### config.mk
export PLATFORM = ihp-sg13g2
export DESIGN_NAME = lane_dual_sram
export DESIGN_NICKNAME = d
export VERILOG_FILES = /design/src/rtl/lane_dual_sram_pkg.sv /design/src/rtl/sram_clear_ctrl.sv /design/src/rtl/lane_dual_sram.sv
export SDC_FILE = /design/constraint.sdc
export NUM_CORES = 2
export LEC_CHECK = 0
export BUFFER_PORTS_ARGS = -buffer_cell sg13g2_buf_1
export CORE_UTILIZATION = 40
export DETAILED_ROUTE_END_ITERATION = 12
export PLACE_DENSITY = 0.55
export SETUP_SLACK_MARGIN = 0.5
export SYNTH_ARGS = -nofsm -noshare
export SYNTH_HDL_FRONTEND = slang
export SYNTH_HIERARCHICAL = 1
export SYNTH_SLANG_ARGS = --single-unit
### constraint.sdc
create_clock -name clk -period 1.8 [get_ports clk]
set_input_delay 0.18 -clock clk [delete_from_list [all_inputs] [get_ports clk]]
set_output_delay 0.18 -clock clk [all_outputs]
set_load 0.02 [all_outputs]
### src/rtl/lane_dual_sram_pkg.sv
// -----------------------------------------------------------------------------
// lane_dual_sram_pkg
// Shared types and helpers for the lane-masked dual-port SRAM.
//   clr_state_e : clear engine states (ST_IDLE, ST_CLEAR)
//   lane_mask() : expands a per-lane enable vector into a per-bit mask.
//                 Used by the write path and by the optional bypass merge
//                 (LANE_DUAL_SRAM_BYPASS_EN) in the top level.
// -----------------------------------------------------------------------------
package lane_dual_sram_pkg;

    typedef enum logic {
        ST_IDLE  = 1'b0,
        ST_CLEAR = 1'b1
    } clr_state_e;

    // Upper bounds for the helper's argument/result widths. Callers cast
    // their own vectors in and the result back down to DATA_WIDTH.
    localparam int MAX_DATA_WIDTH = 256;
    localparam int MAX_LANES      = 256;

    // Bit i of the result copies the enable of the lane that owns bit i.
    function automatic logic [MAX_DATA_WIDTH-1:0] lane_mask(
        input logic [MAX_LANES-1:0] mask,
        input int                   lane_width
    );
        logic [MAX_DATA_WIDTH-1:0] bits;
        bits = '0;
        for (int i = 0; i < MAX_DATA_WIDTH; i++) begin
            bits[i] = mask[i / lane_width];
        end
        return bits;
    endfunction

endpackage

### src/rtl/sram_clear_ctrl.sv
// -----------------------------------------------------------------------------
// sram_clear_ctrl
// Sequential row-by-row clear engine for lane_dual_sram.
// Ports:
//   clk, Rst_n   : clock, synchronous active-low reset
//   Mem_Clear    : start pulse, only honoured in ST_IDLE
//   Clear_Busy   : high while in ST_CLEAR (exactly RAM_DEPTH cycles)
//   Clear_Done   : one-cycle pulse in the first ST_IDLE cycle after a clear
//   clr_we       : zero-write strobe for the array this cycle
//   clr_addr     : row being cleared this cycle
//   state        : current FSM state (observation only)
// -----------------------------------------------------------------------------
module sram_clear_ctrl
    import lane_dual_sram_pkg::*;
#(
    parameter int ADDR_WIDTH = 6,
    parameter int RAM_DEPTH  = 1 << ADDR_WIDTH
) (
    input  logic                  clk,
    input  logic                  Rst_n,
    input  logic                  Mem_Clear,
    output logic                  Clear_Busy,
    output logic                  Clear_Done,
    output logic                  clr_we,
    output logic [ADDR_WIDTH-1:0] clr_addr,
    output clr_state_e            state
);

    // One extra bit so RAM_DEPTH == 2**ADDR_WIDTH is representable.
    localparam logic [ADDR_WIDTH:0] LAST_ROW = (ADDR_WIDTH+1)'(RAM_DEPTH - 1);

    clr_state_e            state_q, state_d;
    logic [ADDR_WIDTH:0]   cnt_q, cnt_d;
    logic                  done_q, done_d;

    always_ff @(posedge clk) begin
        if (!Rst_n) begin
            state_q <= ST_IDLE;
            cnt_q   <= '0;
            done_q  <= 1'b0;
        end else begin
            state_q <= state_d;
            cnt_q   <= cnt_d;
            done_q  <= done_d;
        end
    end

    always_comb begin
        state_d = state_q;
        cnt_d   = cnt_q;
        done_d  = 1'b0;
        clr_we  = 1'b0;
        case (state_q)
            ST_IDLE: begin
                if (Mem_Clear) begin
                    state_d = ST_CLEAR;
                    cnt_d   = '0;
                end
            end
            ST_CLEAR: begin
                // Mem_Clear is deliberately ignored here: no restart.
                clr_we = 1'b1;
                cnt_d  = cnt_q + 1'b1;
                if (cnt_q == LAST_ROW) begin
                    state_d = ST_IDLE;
                    done_d  = 1'b1;
                end
            end
            default: begin
                state_d = ST_IDLE;
            end
        endcase
    end

    assign clr_addr   = cnt_q[ADDR_WIDTH-1:0];
    assign Clear_Busy = (state_q == ST_CLEAR);
    assign Clear_Done = done_q;
    assign state      = state_q;

endmodule

### src/rtl/lane_dual_sram.sv
// -----------------------------------------------------------------------------
// lane_dual_sram
// Simple dual-port SRAM (one write, one read port) with per-lane write mask,
// registered read data/valid and a sequential clear engine.
// Optional feature macro: LANE_DUAL_SRAM_BYPASS_EN
//   defined     : same-cycle read of the address being written returns the
//                 merged (post-write) word
//   not defined : same case returns the pre-write word (read-before-write)
// Ports:
//   clk, Rst_n                 : clock, synchronous active-low reset
//   Chip_Select                : gates both ports
//   En_Write, Write_Mask,
//   Write_Addr, Write_Data     : lane-masked write port
//   En_Read, Read_Addr         : read request
//   Read_Data, Read_Valid      : read result one cycle after the request
//   Mem_Clear                  : clear start pulse
//   Clear_Busy, Clear_Done     : clear engine status
// Read handshake: a request accepted at posedge N (Chip_Select & En_Read,
// engine idle, no clear starting) raises Read_Valid for the cycle after N
// with the word in Read_Data; otherwise Read_Valid=0 and Read_Data=0.
// There is no back-pressure.
// Array contents are not reset.
// -----------------------------------------------------------------------------
module lane_dual_sram
    import lane_dual_sram_pkg::*;
#(
    parameter  int DATA_WIDTH = 32,
    parameter  int LANE_WIDTH = 8,
    parameter  int ADDR_WIDTH = 6,
    parameter  int RAM_DEPTH  = 1 << ADDR_WIDTH,
    localparam int LANES      = DATA_WIDTH / LANE_WIDTH
) (
    input  logic                  clk,
    input  logic                  Rst_n,
    input  logic                  Chip_Select,
    input  logic                  En_Write,
    input  logic [LANES-1:0]      Write_Mask,
    input  logic [ADDR_WIDTH-1:0] Write_Addr,
    input  logic [DATA_WIDTH-1:0] Write_Data,
    input  logic                  En_Read,
    input  logic [ADDR_WIDTH-1:0] Read_Addr,
    output logic [DATA_WIDTH-1:0] Read_Data,
    output logic                  Read_Valid,
    input  logic                  Mem_Clear,
    output logic                  Clear_Busy,
    output logic                  Clear_Done
);

    localparam logic [ADDR_WIDTH:0] DEPTH_W = (ADDR_WIDTH+1)'(RAM_DEPTH);

    logic [DATA_WIDTH-1:0] mem [RAM_DEPTH];

    clr_state_e            state;
    logic                  clr_we;
    logic [ADDR_WIDTH-1:0] clr_addr;

    sram_clear_ctrl #(
        .ADDR_WIDTH (ADDR_WIDTH),
        .RAM_DEPTH  (RAM_DEPTH)
    ) u_clear_ctrl (
        .clk        (clk),
        .Rst_n      (Rst_n),
        .Mem_Clear  (Mem_Clear),
        .Clear_Busy (Clear_Busy),
        .Clear_Done (Clear_Done),
        .clr_we     (clr_we),
        .clr_addr   (clr_addr),
        .state      (state)
    );

    logic                  req_ok;
    logic                  wr_in_range, rd_in_range;
    logic                  wr_fire, rd_fire;
    logic [DATA_WIDTH-1:0] bit_mask;
    logic [DATA_WIDTH-1:0] wr_old, wr_word;
    logic [DATA_WIDTH-1:0] rd_old, rd_word;

    // A clear request in IDLE wins the cycle: both ports are dropped.
    assign req_ok      = Chip_Select & (state == ST_IDLE) & ~Mem_Clear;
    assign wr_in_range = ({1'b0, Write_Addr} < DEPTH_W);
    assign rd_in_range = ({1'b0, Read_Addr}  < DEPTH_W);
    assign wr_fire     = req_ok & En_Write & wr_in_range;
    assign rd_fire     = req_ok & En_Read;

    assign bit_mask = DATA_WIDTH'(lane_mask(MAX_LANES'(Write_Mask), LANE_WIDTH));

    assign wr_old  = wr_in_range ? mem[Write_Addr] : '0;
    assign wr_word = (wr_old & ~bit_mask) | (Write_Data & bit_mask);
    // Out-of-range reads are still valid, they just return zero.
    assign rd_old  = rd_in_range ? mem[Read_Addr] : '0;

`ifdef LANE_DUAL_SRAM_BYPASS_EN
    assign rd_word = (wr_fire && (Write_Addr == Read_Addr)) ? wr_word : rd_old;
`else
    assign rd_word = rd_old;
`endif

    // Clear strobes and port writes are mutually exclusive (state-gated);
    // nothing is written while reset is asserted, so an aborted clear
    // leaves the not-yet-reached rows intact.
    always_ff @(posedge clk) begin
        if (Rst_n) begin
            if (clr_we) begin
                mem[clr_addr] <= '0;
            end else if (wr_fire) begin
                mem[Write_Addr] <= wr_word;
            end
        end
    end

    always_ff @(posedge clk) begin
        if (!Rst_n) begin
            Read_Valid <= 1'b0;
            Read_Data  <= '0;
        end else begin
            Read_Valid <= rd_fire;
            Read_Data  <= rd_fire ? rd_word : '0;
        end
    end

endmodule
### ihp-sg13g2_excerpts/config.mk
# Excerpt of ihp-sg13g2/config.mk
# The design's config.mk overrides what is set with ?=.
export DONT_USE_CELLS += \
sg13g2_lgcp_1 \
sg13g2_sighold \
sg13g2_slgcp_1 \
sg13g2_dfrbp_2
export CORE_MARGIN ?= 17.5
export PLACE_DENSITY ?= 0.65
export MIN_ROUTING_LAYER    ?= Metal2
export MAX_ROUTING_LAYER    ?= Metal5
### ihp-sg13g2_excerpts/tech.lef
# Excerpt of ihp-sg13g2/lef/sg13g2_tech.lef
LAYER Metal2
  TYPE ROUTING ;
  DIRECTION VERTICAL ;
  PITCH 0.48 ;
  WIDTH 0.20 ;
END Metal2
LAYER Metal3
  TYPE ROUTING ;
  DIRECTION HORIZONTAL ;
  PITCH 0.42 ;
  WIDTH 0.20 ;
END Metal3
LAYER Metal4
  TYPE ROUTING ;
  DIRECTION VERTICAL ;
  PITCH 0.48 ;
  WIDTH 0.20 ;
END Metal4
LAYER Metal5
  TYPE ROUTING ;
  DIRECTION HORIZONTAL ;
  PITCH 0.42 ;
  WIDTH 0.20 ;
END Metal5
# Excerpt of ihp-sg13g2/lef/sg13g2_stdcell.lef
SITE CoreSite
  CLASS CORE ;
  SIZE 0.48 BY 3.78 ;
END CoreSite
### ihp-sg13g2_excerpts/setRC.tcl
# Excerpt of ihp-sg13g2/setRC.tcl
# Resistance in kohm and capacitance in pF, per um of wire. Final timing uses extracted values instead.
set_layer_rc -layer Metal2 -resistance 2.53519E-03 -capacitance 1.69121E-04
set_layer_rc -layer Metal3 -resistance 1.54329E-03 -capacitance 1.82832E-04
set_layer_rc -layer Metal4 -resistance 6.31424E-04 -capacitance 1.66454E-04
set_layer_rc -layer Metal5 -resistance 6.84051E-04 -capacitance 8.57431E-05
set_wire_rc -signal -resistance 2.07259E-03 -capacitance 1.73072E-04
set_wire_rc -clock -resistance 2.48603E-03 -capacitance 1.44812E-04
### ihp-sg13g2_excerpts/cells.lib
/* An excerpt, not the whole library; the values are those that the flow read. It holds, for a
   selection of cell families, the type with the most total area after synthesis. Some cells of the
   worst setup path after layout are included. Delay tables are given for some arcs of that path,
   cut to the rows and columns near its slews and loads. Where several tables fit an arc's edges,
   the slowest sets its delay; tables that set no delay on this path are left out. Other cells,
   attributes and tables are omitted. */
/* ihp-sg13g2/lib/sg13g2_stdcell_typ_1p20V_25C.lib */
library (sg13g2_stdcell_typ_1p20V_25C) {
  delay_model : table_lookup;
  capacitive_load_unit (1,pf);
  leakage_power_unit : "1pW";
  time_unit : "1ns";
  voltage_unit : "1V";
  nom_temperature : 25;
  nom_voltage : 1.2;
  operating_conditions (sg13g2_stdcell_typ_1p20V_25C) {
    process : 1;
    temperature : 25;
    voltage : 1.2;
  }
  lu_table_template (TIMING_DELAY_7x7ds1) {
    variable_1 : input_net_transition;
    variable_2 : total_output_net_capacitance;
  }
  cell (sg13g2_a21o_1) {
    area : 12.7008;
    cell_leakage_power : 158.296;
    pin (X) {
      direction : "output";
      function : "((A1*A2)+B1)";
    }
    pin (A1) {
      direction : "input";
      capacitance : 0.00271758;
    }
    pin (A2) {
      direction : "input";
      capacitance : 0.00280734;
    }
    pin (B1) {
      direction : "input";
      capacitance : 0.00263163;
    }
  }
  cell (sg13g2_a22oi_1) {
    area : 10.8486;
    pin (Y) {
      direction : "output";
      function : "!((A1*A2)+(B1*B2))";
      timing () {
        related_pin : "A2";
        timing_sense : negative_unate;
        timing_type : combinational;
        when : "(A1 * B1)";
        cell_rise (TIMING_DELAY_7x7ds1) {
          index_1 ("0.0186, 0.0966");
          index_2 ("0.001, 0.0234");
          values ( \
            "0.0613914, 0.19217", \
            "0.0914372, 0.225951" \
          );
        }
      }
    }
    pin (A1) {
      direction : "input";
      capacitance : 0.00310361;
    }
    pin (A2) {
      direction : "input";
      capacitance : 0.00309569;
    }
    pin (B1) {
      direction : "input";
      capacitance : 0.00303787;
    }
    pin (B2) {
      direction : "input";
      capacitance : 0.00301539;
    }
  }
  cell (sg13g2_and4_1) {
    area : 14.5152;
    pin (X) {
      direction : "output";
      function : "(A*B*C*D)";
      timing () {
        related_pin : "C";
        timing_sense : positive_unate;
        timing_type : combinational;
        cell_rise (TIMING_DELAY_7x7ds1) {
          index_1 ("0.0186, 0.0966, 0.174");
          index_2 ("0.001, 0.0234");
          values ( \
            "0.135677, 0.218892", \
            "0.163985, 0.247489", \
            "0.185561, 0.270213" \
          );
        }
      }
    }
    pin (A) {
      direction : "input";
      capacitance : 0.00236977;
    }
    pin (B) {
      direction : "input";
      capacitance : 0.00249579;
    }
    pin (C) {
      direction : "input";
      capacitance : 0.00249119;
    }
    pin (D) {
      direction : "input";
      capacitance : 0.00249915;
    }
  }
  cell (sg13g2_buf_8) {
    area : 23.5872;
    pin (X) {
      direction : "output";
      function : "A";
      timing () {
        related_pin : "A";
        timing_sense : positive_unate;
        timing_type : combinational;
        cell_rise (TIMING_DELAY_7x7ds1) {
          index_1 ("0.0186, 0.0966");
          index_2 ("0.001, 0.1872");
          values ( \
            "0.0558704, 0.128711", \
            "0.0936785, 0.167695" \
          );
        }
      }
    }
    pin (A) {
      direction : "input";
      capacitance : 0.00856578;
    }
  }
  cell (sg13g2_dfrbpq_1) {
    area : 48.9888;
    cell_leakage_power : 510.516;
    pin (Q) {
      direction : "output";
      function : "IQ";
    }
    pin (CLK) {
      direction : "input";
      capacitance : 0.00276968;
    }
    pin (D) {
      direction : "input";
      capacitance : 0.00141962;
    }
    pin (RESET_B) {
      direction : "input";
      capacitance : 0.00508666;
    }
    ff (IQ,IQN) {
      clear : "RESET_B'";
      clocked_on : "CLK";
      next_state : "D";
    }
  }
  cell (sg13g2_dfrbpq_2) {
    area : 50.8032;
    pin (Q) {
      direction : "output";
      function : "IQ";
      timing () {
        related_pin : "CLK";
        timing_sense : non_unate;
        timing_type : rising_edge;
        cell_fall (TIMING_DELAY_7x7ds1) {
          index_1 ("0.0186, 0.0966, 0.174");
          index_2 ("0.001, 0.0468");
          values ( \
            "0.166796, 0.229169", \
            "0.204373, 0.266674", \
            "0.229688, 0.291984" \
          );
        }
      }
    }
    pin (CLK) {
      direction : "input";
      capacitance : 0.00277906;
    }
    pin (D) {
      direction : "input";
      capacitance : 0.00142328;
    }
    pin (RESET_B) {
      direction : "input";
      capacitance : 0.00513072;
    }
    ff (IQ,IQN) {
      clear : "RESET_B'";
      clocked_on : "CLK";
      next_state : "D";
    }
  }
  cell (sg13g2_mux4_1) {
    area : 38.1024;
    cell_leakage_power : 464.975;
    pin (X) {
      direction : "output";
      function : "(A0*(!S0*!S1))+(A1*(S0*!S1))+(A2*(!S0*S1))+(A3*(S0*S1))";
    }
    pin (A0) {
      direction : "input";
      capacitance : 0.0027824;
    }
    pin (A1) {
      direction : "input";
      capacitance : 0.00275974;
    }
    pin (A2) {
      direction : "input";
      capacitance : 0.00278105;
    }
    pin (A3) {
      direction : "input";
      capacitance : 0.00284281;
    }
    pin (S0) {
      direction : "input";
      capacitance : 0.00824878;
    }
    pin (S1) {
      direction : "input";
      capacitance : 0.00501805;
    }
  }
  cell (sg13g2_nand2_1) {
    area : 7.2576;
    pin (Y) {
      direction : "output";
      function : "!(A*B)";
      timing () {
        related_pin : "A";
        timing_sense : negative_unate;
        timing_type : combinational;
        cell_fall (TIMING_DELAY_7x7ds1) {
          index_1 ("0.0186, 0.0966");
          index_2 ("0.039, 0.0648");
          values ( \
            "0.187883, 0.29313", \
            "0.230177, 0.335584" \
          );
        }
      }
    }
    pin (A) {
      direction : "input";
      capacitance : 0.00288593;
    }
    pin (B) {
      direction : "input";
      capacitance : 0.00297812;
    }
  }
  cell (sg13g2_nor2b_2) {
    area : 12.7008;
    pin (Y) {
      direction : "output";
      function : "!(A+!B_N)";
      timing () {
        related_pin : "A";
        timing_sense : negative_unate;
        timing_type : combinational;
        cell_rise (TIMING_DELAY_7x7ds1) {
          index_1 ("0.0186, 0.0966, 0.174");
          index_2 ("0.001, 0.0468");
          values ( \
            "0.0307219, 0.166918", \
            "0.0513053, 0.202243", \
            "0.0617032, 0.235822" \
          );
        }
      }
    }
    pin (A) {
      direction : "input";
      capacitance : 0.00567165;
    }
    pin (B_N) {
      direction : "input";
      capacitance : 0.00268047;
    }
  }
  cell (sg13g2_o21ai_1) {
    area : 9.072;
    pin (Y) {
      direction : "output";
      function : "!((A1+A2)*B1)";
      timing () {
        related_pin : "B1";
        timing_sense : negative_unate;
        timing_type : combinational;
        when : "(!A1 * A2)";
        cell_fall (TIMING_DELAY_7x7ds1) {
          index_1 ("0.0186, 0.0966");
          index_2 ("0.001, 0.0234");
          values ( \
            "0.0305325, 0.125421", \
            "0.0513187, 0.164905" \
          );
        }
      }
    }
    pin (A1) {
      direction : "input";
      capacitance : 0.00337155;
    }
    pin (A2) {
      direction : "input";
      capacitance : 0.0033406;
    }
    pin (B1) {
      direction : "input";
      capacitance : 0.00320963;
    }
  }
}
Word level (Yosys, flattened, before mapping)

Memory sizes are Yosys's and may differ from the RTL's. A register that Yosys moved wholly into a read port is not among the register bits.
Index checks and enable logic that the tools add are counted.

Register bits after elaboration: 10
Memory bits (writable): 2,048
Input port bits: 54
Word-level logic and storage cells: 39
Memories kept: 1

$add $sub $neg: 1
Eq/ne operators: 2
Mux-type cells: 17
Bitwise gates (word level): 10
Reductions and logical operators: 4

Memory list:

| memory | depth | width | rd ports | clocked after memory_dff | write ports | RTL line             | text |
|---|---|---|---|---|---|---|---|
| mem    | 64    | 32    | 2        | 1                        | 1           | lane_dual_sram.sv:51 | `logic [DATA_WIDTH-1:0] mem [RAM_DEPTH];` |

Operators by type and width:

| operator              | number |
|---|---|
| $and A32 B32 Y32      | 2 |
| $mux W32              | 1 |
| $not A32 Y32          | 1 |
| $or A32 B32 Y32       | 1 |
| $reduce_or A32 Y1     | 1 |
| $pmux W7 S2           | 1 |
| $mux W1               | 12 |
| $add A7 B1 Y7 const B | 1 |
| $eq A7 B6 Y1 const B  | 1 |
| $mux W7               | 1 |
| $mux W6               | 1 |
| $and A1 B1 Y1         | 4 |
| $reduce_and A2 Y1     | 2 |
| $ne A2 B2 Y1 const B  | 1 |
| $not A1 Y1            | 2 |
| $pmux W1 S2           | 1 |
| $logic_not A1 Y1      | 1 |

Longest topological paths before layout

Word-level depth: 10
Depth in mapped cells: 15
Gate-level depth less buffers: 6

Modules after synthesis

The synthesis kept the hierarchy.

By module, submodules not included:

| module          | times used | cells each | area an instance (um^2) | seq. area each (um^2) |
|---|---|---|---|---|
| lane_dual_sram  | 1          | 10,436     | 251,944.9               | 101,945.7 |
| sram_clear_ctrl | 1          | 58         | 892.7                   | 440.9 |

Least setup slack after synthesis

OpenSTA, ideal clock, no wires.

Path type: reg2reg
From: register u_clear_ctrl.state_q, in the netlist u_clear_ctrl/Clear_Busy
To: memory mem[27][13]
Arrival time: 1.583 ns
Setup slack: 0.098 ns
Cell stages (with the launch flop): 16
Cell sequence: dfrbpq_1 > buf_1 > buf_8 > nor2b_2 > buf_4 > nand3_1 > buf_4 > buf_16 > mux2_1 > buf_8 > buf_16 > a21oi_2 > buf_8 > buf_16 > mux2_1 > a21o_1

Elaborated cells on any way between the ends: 16

RTL lines:

| item                                             | RTL line              | text |
|---|---|---|
| start, declared                                  | sram_clear_ctrl.sv:32 | `clr_state_e state_q, state_d;` |
| start signal, assigned                           | sram_clear_ctrl.sv:42 | `state_q <= state_d;` |
| $mux W1 (*)                                      | sram_clear_ctrl.sv:53 | `case (state_q)` |
| named net clr_we                                 | lane_dual_sram.sv:54  | `logic clr_we;` |
| $mux W1                                          | lane_dual_sram.sv:103 | `if (clr_we) begin` |
| $mux W1                                          | lane_dual_sram.sv:102 | `if (Rst_n) begin` |
| $mux W1 (implied by the code)                    | lane_dual_sram.sv:106 | `mem[Write_Addr] <= wr_word;` |
| $reduce_or A32 Y1 (no line)                      | --                    |  |
| $mux W32 (no line), or another cell as far along | --                    |  |
| end, declared                                    | lane_dual_sram.sv:51  |  |

Mark *: on every way through the listed nets, which the timed path passes. The rest lies on a longest branch.

Final worst setup path

From: register u_clear_ctrl.state_q, in the netlist u_clear_ctrl/Clear_Busy
To: memory mem[29][6]

Longest elaborated chain between the ends: 10
Elaborated cells on any way between the ends: 16

RTL lines:

| item                                             | RTL line              | text |
|---|---|---|
| $not A1 Y1                                       | lane_dual_sram.sv:79  | `assign req_ok = Chip_Select & (state == ST_IDLE) & ~Mem_Clear;` |
| $and A1 B1 Y1 (2 in series)                      | lane_dual_sram.sv:79  |  |
| $and A1 B1 Y1                                    | lane_dual_sram.sv:82  | `assign wr_fire = req_ok & En_Write & wr_in_range;` |
| $mux W1                                          | lane_dual_sram.sv:105 | `end else if (wr_fire) begin` |
| $mux W1                                          | lane_dual_sram.sv:103 |  |
| $mux W1                                          | lane_dual_sram.sv:102 |  |
| $mux W1 (implied by the code)                    | lane_dual_sram.sv:106 |  |
| $reduce_or A32 Y1 (no line)                      | --                    |  |
| $mux W32 (no line), or another cell as far along | --                    |  |

Parallel ways exist; a longest one is shown, timed or not.

The excerpt's cells in the synthesized netlist

Instances and area:

| cell type        | number | area of all instances (um^2) |
|---|---|---|
| dfrbpq_1         | 2,090  | 102,386.6 |
| mux4_1           | 1,148  | 43,741.6 |
| a21o_1           | 1,819  | 23,102.8 |
| buf_8            | 668    | 15,756.2 |
| o21ai_1          | 209    | 1,896.0 |
| a22oi_1          | 167    | 1,811.7 |
| nand2_1          | 222    | 1,611.2 |
| nor2b_2          | 7      | 88.9 |
| and4_1           | 6      | 87.1 |
| other types (30) | 4,158  | 62,355.5 |
| total            | 10,494 | 252,837.6 |

Slew, load and delay along the final worst setup path

Loads are pin plus wire capacitance. Wire resistance can move a delay away from a plain table lookup.

Path type: reg2reg
Launch clock arrival: 0.5098 ns

Arc by arc:

| cell type | timing arc | edge in and out | wire delay to the input (ns) | slew at the input (ns) | load capacitance (pF) | arc delay (ns) | arrival at the output (ns) |
|---|---|---|---|---|---|---|---|
| dfrbpq_2  | CLK->Q     | rise->fall      | 0.0000                       | 0.0278                 | 0.0346                | 0.2165         | 0.7262 |
| nor2b_2   | A->Y       | fall->rise      | 0.0004                       | 0.0656                 | 0.0104                | 0.0728         | 0.7995 |
| buf_2     | A->X       | rise->rise      | 0.0001                       | 0.0658                 | 0.0102                | 0.0929         | 0.8925 |
| buf_8     | A->X       | rise->rise      | 0.0001                       | 0.0336                 | 0.0303                | 0.0744         | 0.9670 |
| buf_1     | A->X       | rise->rise      | 0.0008                       | 0.0283                 | 0.0051                | 0.0659         | 1.0337 |
| and4_1    | C->X       | rise->rise      | 0.0000                       | 0.0304                 | 0.0163                | 0.1969         | 1.2306 |
| buf_8     | A->X       | rise->rise      | 0.0002                       | 0.0891                 | 0.0393                | 0.1049         | 1.3357 |
| buf_1     | A->X       | rise->rise      | 0.0012                       | 0.0347                 | 0.0142                | 0.0951         | 1.4320 |
| a21o_1    | A2->X      | rise->rise      | 0.0001                       | 0.0657                 | 0.0496                | 0.2484         | 1.6804 |
| buf_1     | A->X       | rise->rise      | 0.0003                       | 0.2077                 | 0.0041                | 0.1195         | 1.8002 |
| nand2_1   | A->Y       | rise->fall      | 0.0000                       | 0.0338                 | 0.0443                | 0.2175         | 2.0178 |
| buf_4     | A->X       | fall->fall      | 0.0007                       | 0.2552                 | 0.0317                | 0.1655         | 2.1840 |
| a22oi_1   | A2->Y      | fall->rise      | 0.0015                       | 0.0462                 | 0.0043                | 0.0917         | 2.2772 |
| o21ai_1   | B1->Y      | rise->fall      | 0.0000                       | 0.0764                 | 0.0043                | 0.0621         | 2.3393 |

Arrival time: 2.3394 ns
Required time: 2.1922 ns
Setup slack: -0.1471 ns

==> run_results.csv <==
group,metric,value,unit
detailed_routing,drcViolationCount,0,
pwr,power.clock.fraction,0.400,
pwr,intPower,99.3,mW
pwr,p_sw,20.4,mW
job,maxCapViolCount,0,
timing,hold_ws,0.181,ns
grt,grt_pass1_wl,1090,mm
critical_path,worst_ep_arrival_time,2.34,ns
placement,dp_cells,14069,
placement,gp_congestion,0.569,
timing,worst_pin_slew,0.527,ns
grt,grt_start_max_net_pins,17,
run_status,violations,"fanout limit, setup timing",
critical_path,worstReg2RegEnd,"mem[29][6]",
logic_synthesis,yosysMostFrequentCell,"dfrbpq_1",
pwr,sequentialPowerShare,0.528,
critical_path,ff2ff_path_depth,13,
floorplan,die_w,830,um
min_path,holdCritPathClass,"in -> reg",
cells_and_area,design_area,317000,um2
logic_synthesis,syn_inst,10494,
timing,rsz0062_at_grt,"yes",
clocking,cts.path.max_buffers,4,
timing,hold_viol_final,0,
logic_synthesis,synth_flop_cell,"dfrbpq_1",
logic_synthesis,syn_avg_cell_area,24.1,um2
critical_path,crit_start,"u_clear_ctrl/Clear_Busy",
timing,setup_slack,-0.147,ns
clocking,numCtsBuffers,331,
cells_and_area,multiInputGateArea,121000,um2
detailed_routing,drt-metal2-wl,386,mm
detailed_routing,dr.pass1.iters,5,
timing,fin_crit_sh,1.08,
timing,min_period,1.95,ns
critical_path,r2r_setup_slack,-0.15,ns
critical_path,reg2reg_from,"u_clear_ctrl/Clear_Busy",
pwr,peakVddDrop,17400,uV
floorplan,row_count,209,
logic_synthesis,ys_types,39,
logic_synthesis,yosys-top-cells-area,"dfrbpq_1, mux4_1, mux2_1, a21o_1, buf_8",
clocking,cts_tree,"built",
logic_synthesis,yosys.area.top_type_share,0.405,
detailed_routing,ant_nets,0,
detailed_routing,via_per_inst,7.11,
cells_and_area,final_cells,14804,
detailed_routing,wl_metal3,367,mm
critical_path,critPathMaxFanout,5,
cells_and_area,drive_gt1_frac,0.214,
critical_path,crit_required,2.19,ns
placement,dp_hpwl,634,mm
floorplan,initial_core_util,0.403,
min_path,hold-path-cell-count,6,
detailed_routing,initialDrtViolationCount,8527,
detailed_routing,wl,815,mm
min_path,hp-start,"Write_Data[7]",
run_status,status,"finished with violations",
min_path,worstHoldEndpoint,"mem[38][7]",
logic_synthesis,synth.largest_area_cell,"dfrbpq_1",
pwr,p_per_area,377,nW/um2
grt,grt.total_usage,0.146,
logic_synthesis,ys_ff_latch,2090,
critical_path,cp-end-kind,"register",
clocking,ctsHtreeMaxLevel,6,
floorplan,fp.coreArea,628000,um2
detailed_routing,route.metal4.wl,57.4,mm
timing,drv_fanout,5,
grt,antenna_found_initial,15,
cells_and_area,area_delta_synth_final,25.5,%
timing,setup_viol,1012,
clocking,cts_sinks,2090,
logic_synthesis,synthTopCellsByCount,"dfrbpq_1, mux2_1, a21o_1",
critical_path,crit_type,"reg -> reg",
timing,fin_skew,0.0225,ns
logic_synthesis,synth_area,253000,um2
grt,grt_pass1_vias,105559,
detailed_routing,vias,105226,
critical_path,start_kind,"register",
timing,slew_headroom,0.790,
logic_synthesis,yosysSeqAreaShare,0.405,
clocking,path_clk_slew,0.03,ns
cells_and_area,fin_nets,14795,
cells_and_area,regArea,102000,um2
clocking,root_buffer,"buf_16",
placement,port_buffers,88,
floorplan,die_y,830,um
cells_and_area,fillCellCount,32890,
pwr,combPwrFrac,0.072,
pwr,switching_share,0.170,
placement,dpl-instance-area,289000,um2
grt,grt_overflow,0,
floorplan,die-area,689000,um2
pwr,leakage,22400,nW
clocking,clk_latency,0.52,ns
timing,finalSetupTns,-36.03,ns
floorplan,io_pins,89,
floorplan,nWellTaps,0,
timing,fmax,0.514,GHz
detailed_routing,routedWlPerCell,55.0,um
logic_synthesis,synth_warnings,4,
timing,drv_slew,0,
## power groups by stage
| stage | registers [mW] | clock network (mW) | logic, mW |
|---|---|---|---|
| after floorplan | 63.7 | 0 | 6.25 |
| after global placement | 63.8 | 0 | 8.23 |
| after detailed placement | 63.8 | 0 | 8.29 |
| after CTS | 63.3 | 47.5 | 8.37 |
| after global routing | 63.3 | 49.3 | 8.94 |
| final | 63.3 | 47.8 | 8.61 |
## routing by layer
layer | up-vias | GRT usage | part of all wire
Metal4 | 220 | 0.0191 | 0.070
Metal5 | - | 0.00181 | 0.0054
Metal1 | 48437 | - | -
Metal3 | 4582 | 0.240 | 0.45
Metal2 | 51987 | 0.330 | 0.47
## cell usage in the layout, fill, tap and decap left out, types with 61 or more instances in the layout
cell type	Yosys	routed
a21o_1	1819	1815
a21oi_1	194	131
a21oi_2	31	94
a22oi_1	167	167
and2_1	143	126
buf_1	87	987
buf_16	132	784
buf_2	294	506
buf_4	362	371
buf_8	668	1096
dfrbpq_1	2090	2089
mux2_1	1985	1972
mux4_1	1148	1148
nand2_1	222	202
nand2b_1	99	97
nand3_1	61	61
nor2_1	345	278
nor2_2	120	187
o21ai_1	209	209
tiehi	2	2090
## registers in the layout (all words and copies together) (netlist names)
| signal | flops |
|---|---|
| Read_Data | 32 |
| Read_Valid | 1 |
| mem | 2048 |
| u_clear_ctrl/cnt_q | 7 |
| u_clear_ctrl/Clear_Busy | 1 |
| u_clear_ctrl/Clear_Done | 1 |
## kinds of logic (layout without fill, tap and decap cells)
kind of cell / Yosys count / after routing / share of synthesized area
AOI/OAI and AO/OA: 2426 / 2426 / 0.115
buffers and inverters: 1607 / 3824 / 0.121
DFF: 2090 / 2090 / 0.405
muxes: 3133 / 3133 / 0.315
other: 2 / 2095 / 0.0000574
and+or+nand+nor: 1236 / 1236 / 0.0432
## area by class of cell
type | count | share of cell area
multi-input combinational | 6795 | 0.380
sequential | 2090 | 0.323
timing repair buffer | 3369 | 0.193
clock buffer | 390 | 0.0557
tie | 2090 | 0.0478
inverter | 64 | 0.00115
antenna | 5 | 0.0000858
clock inverter | 1 | 0.0000172
## through the flow
step	utilization	power, mW	setup slack (ns)
final	0.506	120	-0.147
after global routing	0.506	121	-0.251
after CTS	0.497	119	-0.0555
after detailed placement	0.461	72.1	-0.768
after global placement	0.461	72.0	-0.760
after floorplan	-	70.0	0.150
## critical path: stages (launching register included)
cell and delay, ns:
dfrbpq_2 0.22, nor2b_2 0.07, buf_2 0.09, buf_8 0.07, buf_1 0.07, and4_1 0.20, buf_8 0.10, buf_1 0.10
a21o_1 0.25, buf_1 0.12, nand2_1 0.22, buf_4 0.17, a22oi_1 0.09, o21ai_1 0.06
## worst max path at each step
stage             endpoint  slack (ns)  depth (start not counted)
5_1_grt        mem[63][17]       -0.25                         14
4_1_cts        mem[58][18]       -0.06                         11
6_report        mem[29][6]       -0.15                         13
3_5_place_dp   mem[62][20]       -0.77                         14
3_3_place_gp    mem[3][20]       -0.76                         14
2_1_floorplan  mem[27][13]        0.15                         15
## timing repair
item                                    4_1_cts  5_1_grt
setup buffers                               170      154
hold endpoints to repair                     45        1
endpoints found under the setup margin     2079     2083
hold buffers                                 14        1
gates resized for setup                     272      348
pin swaps                                    82       96
Note: power is estimated with default switching activity, not from simulation.
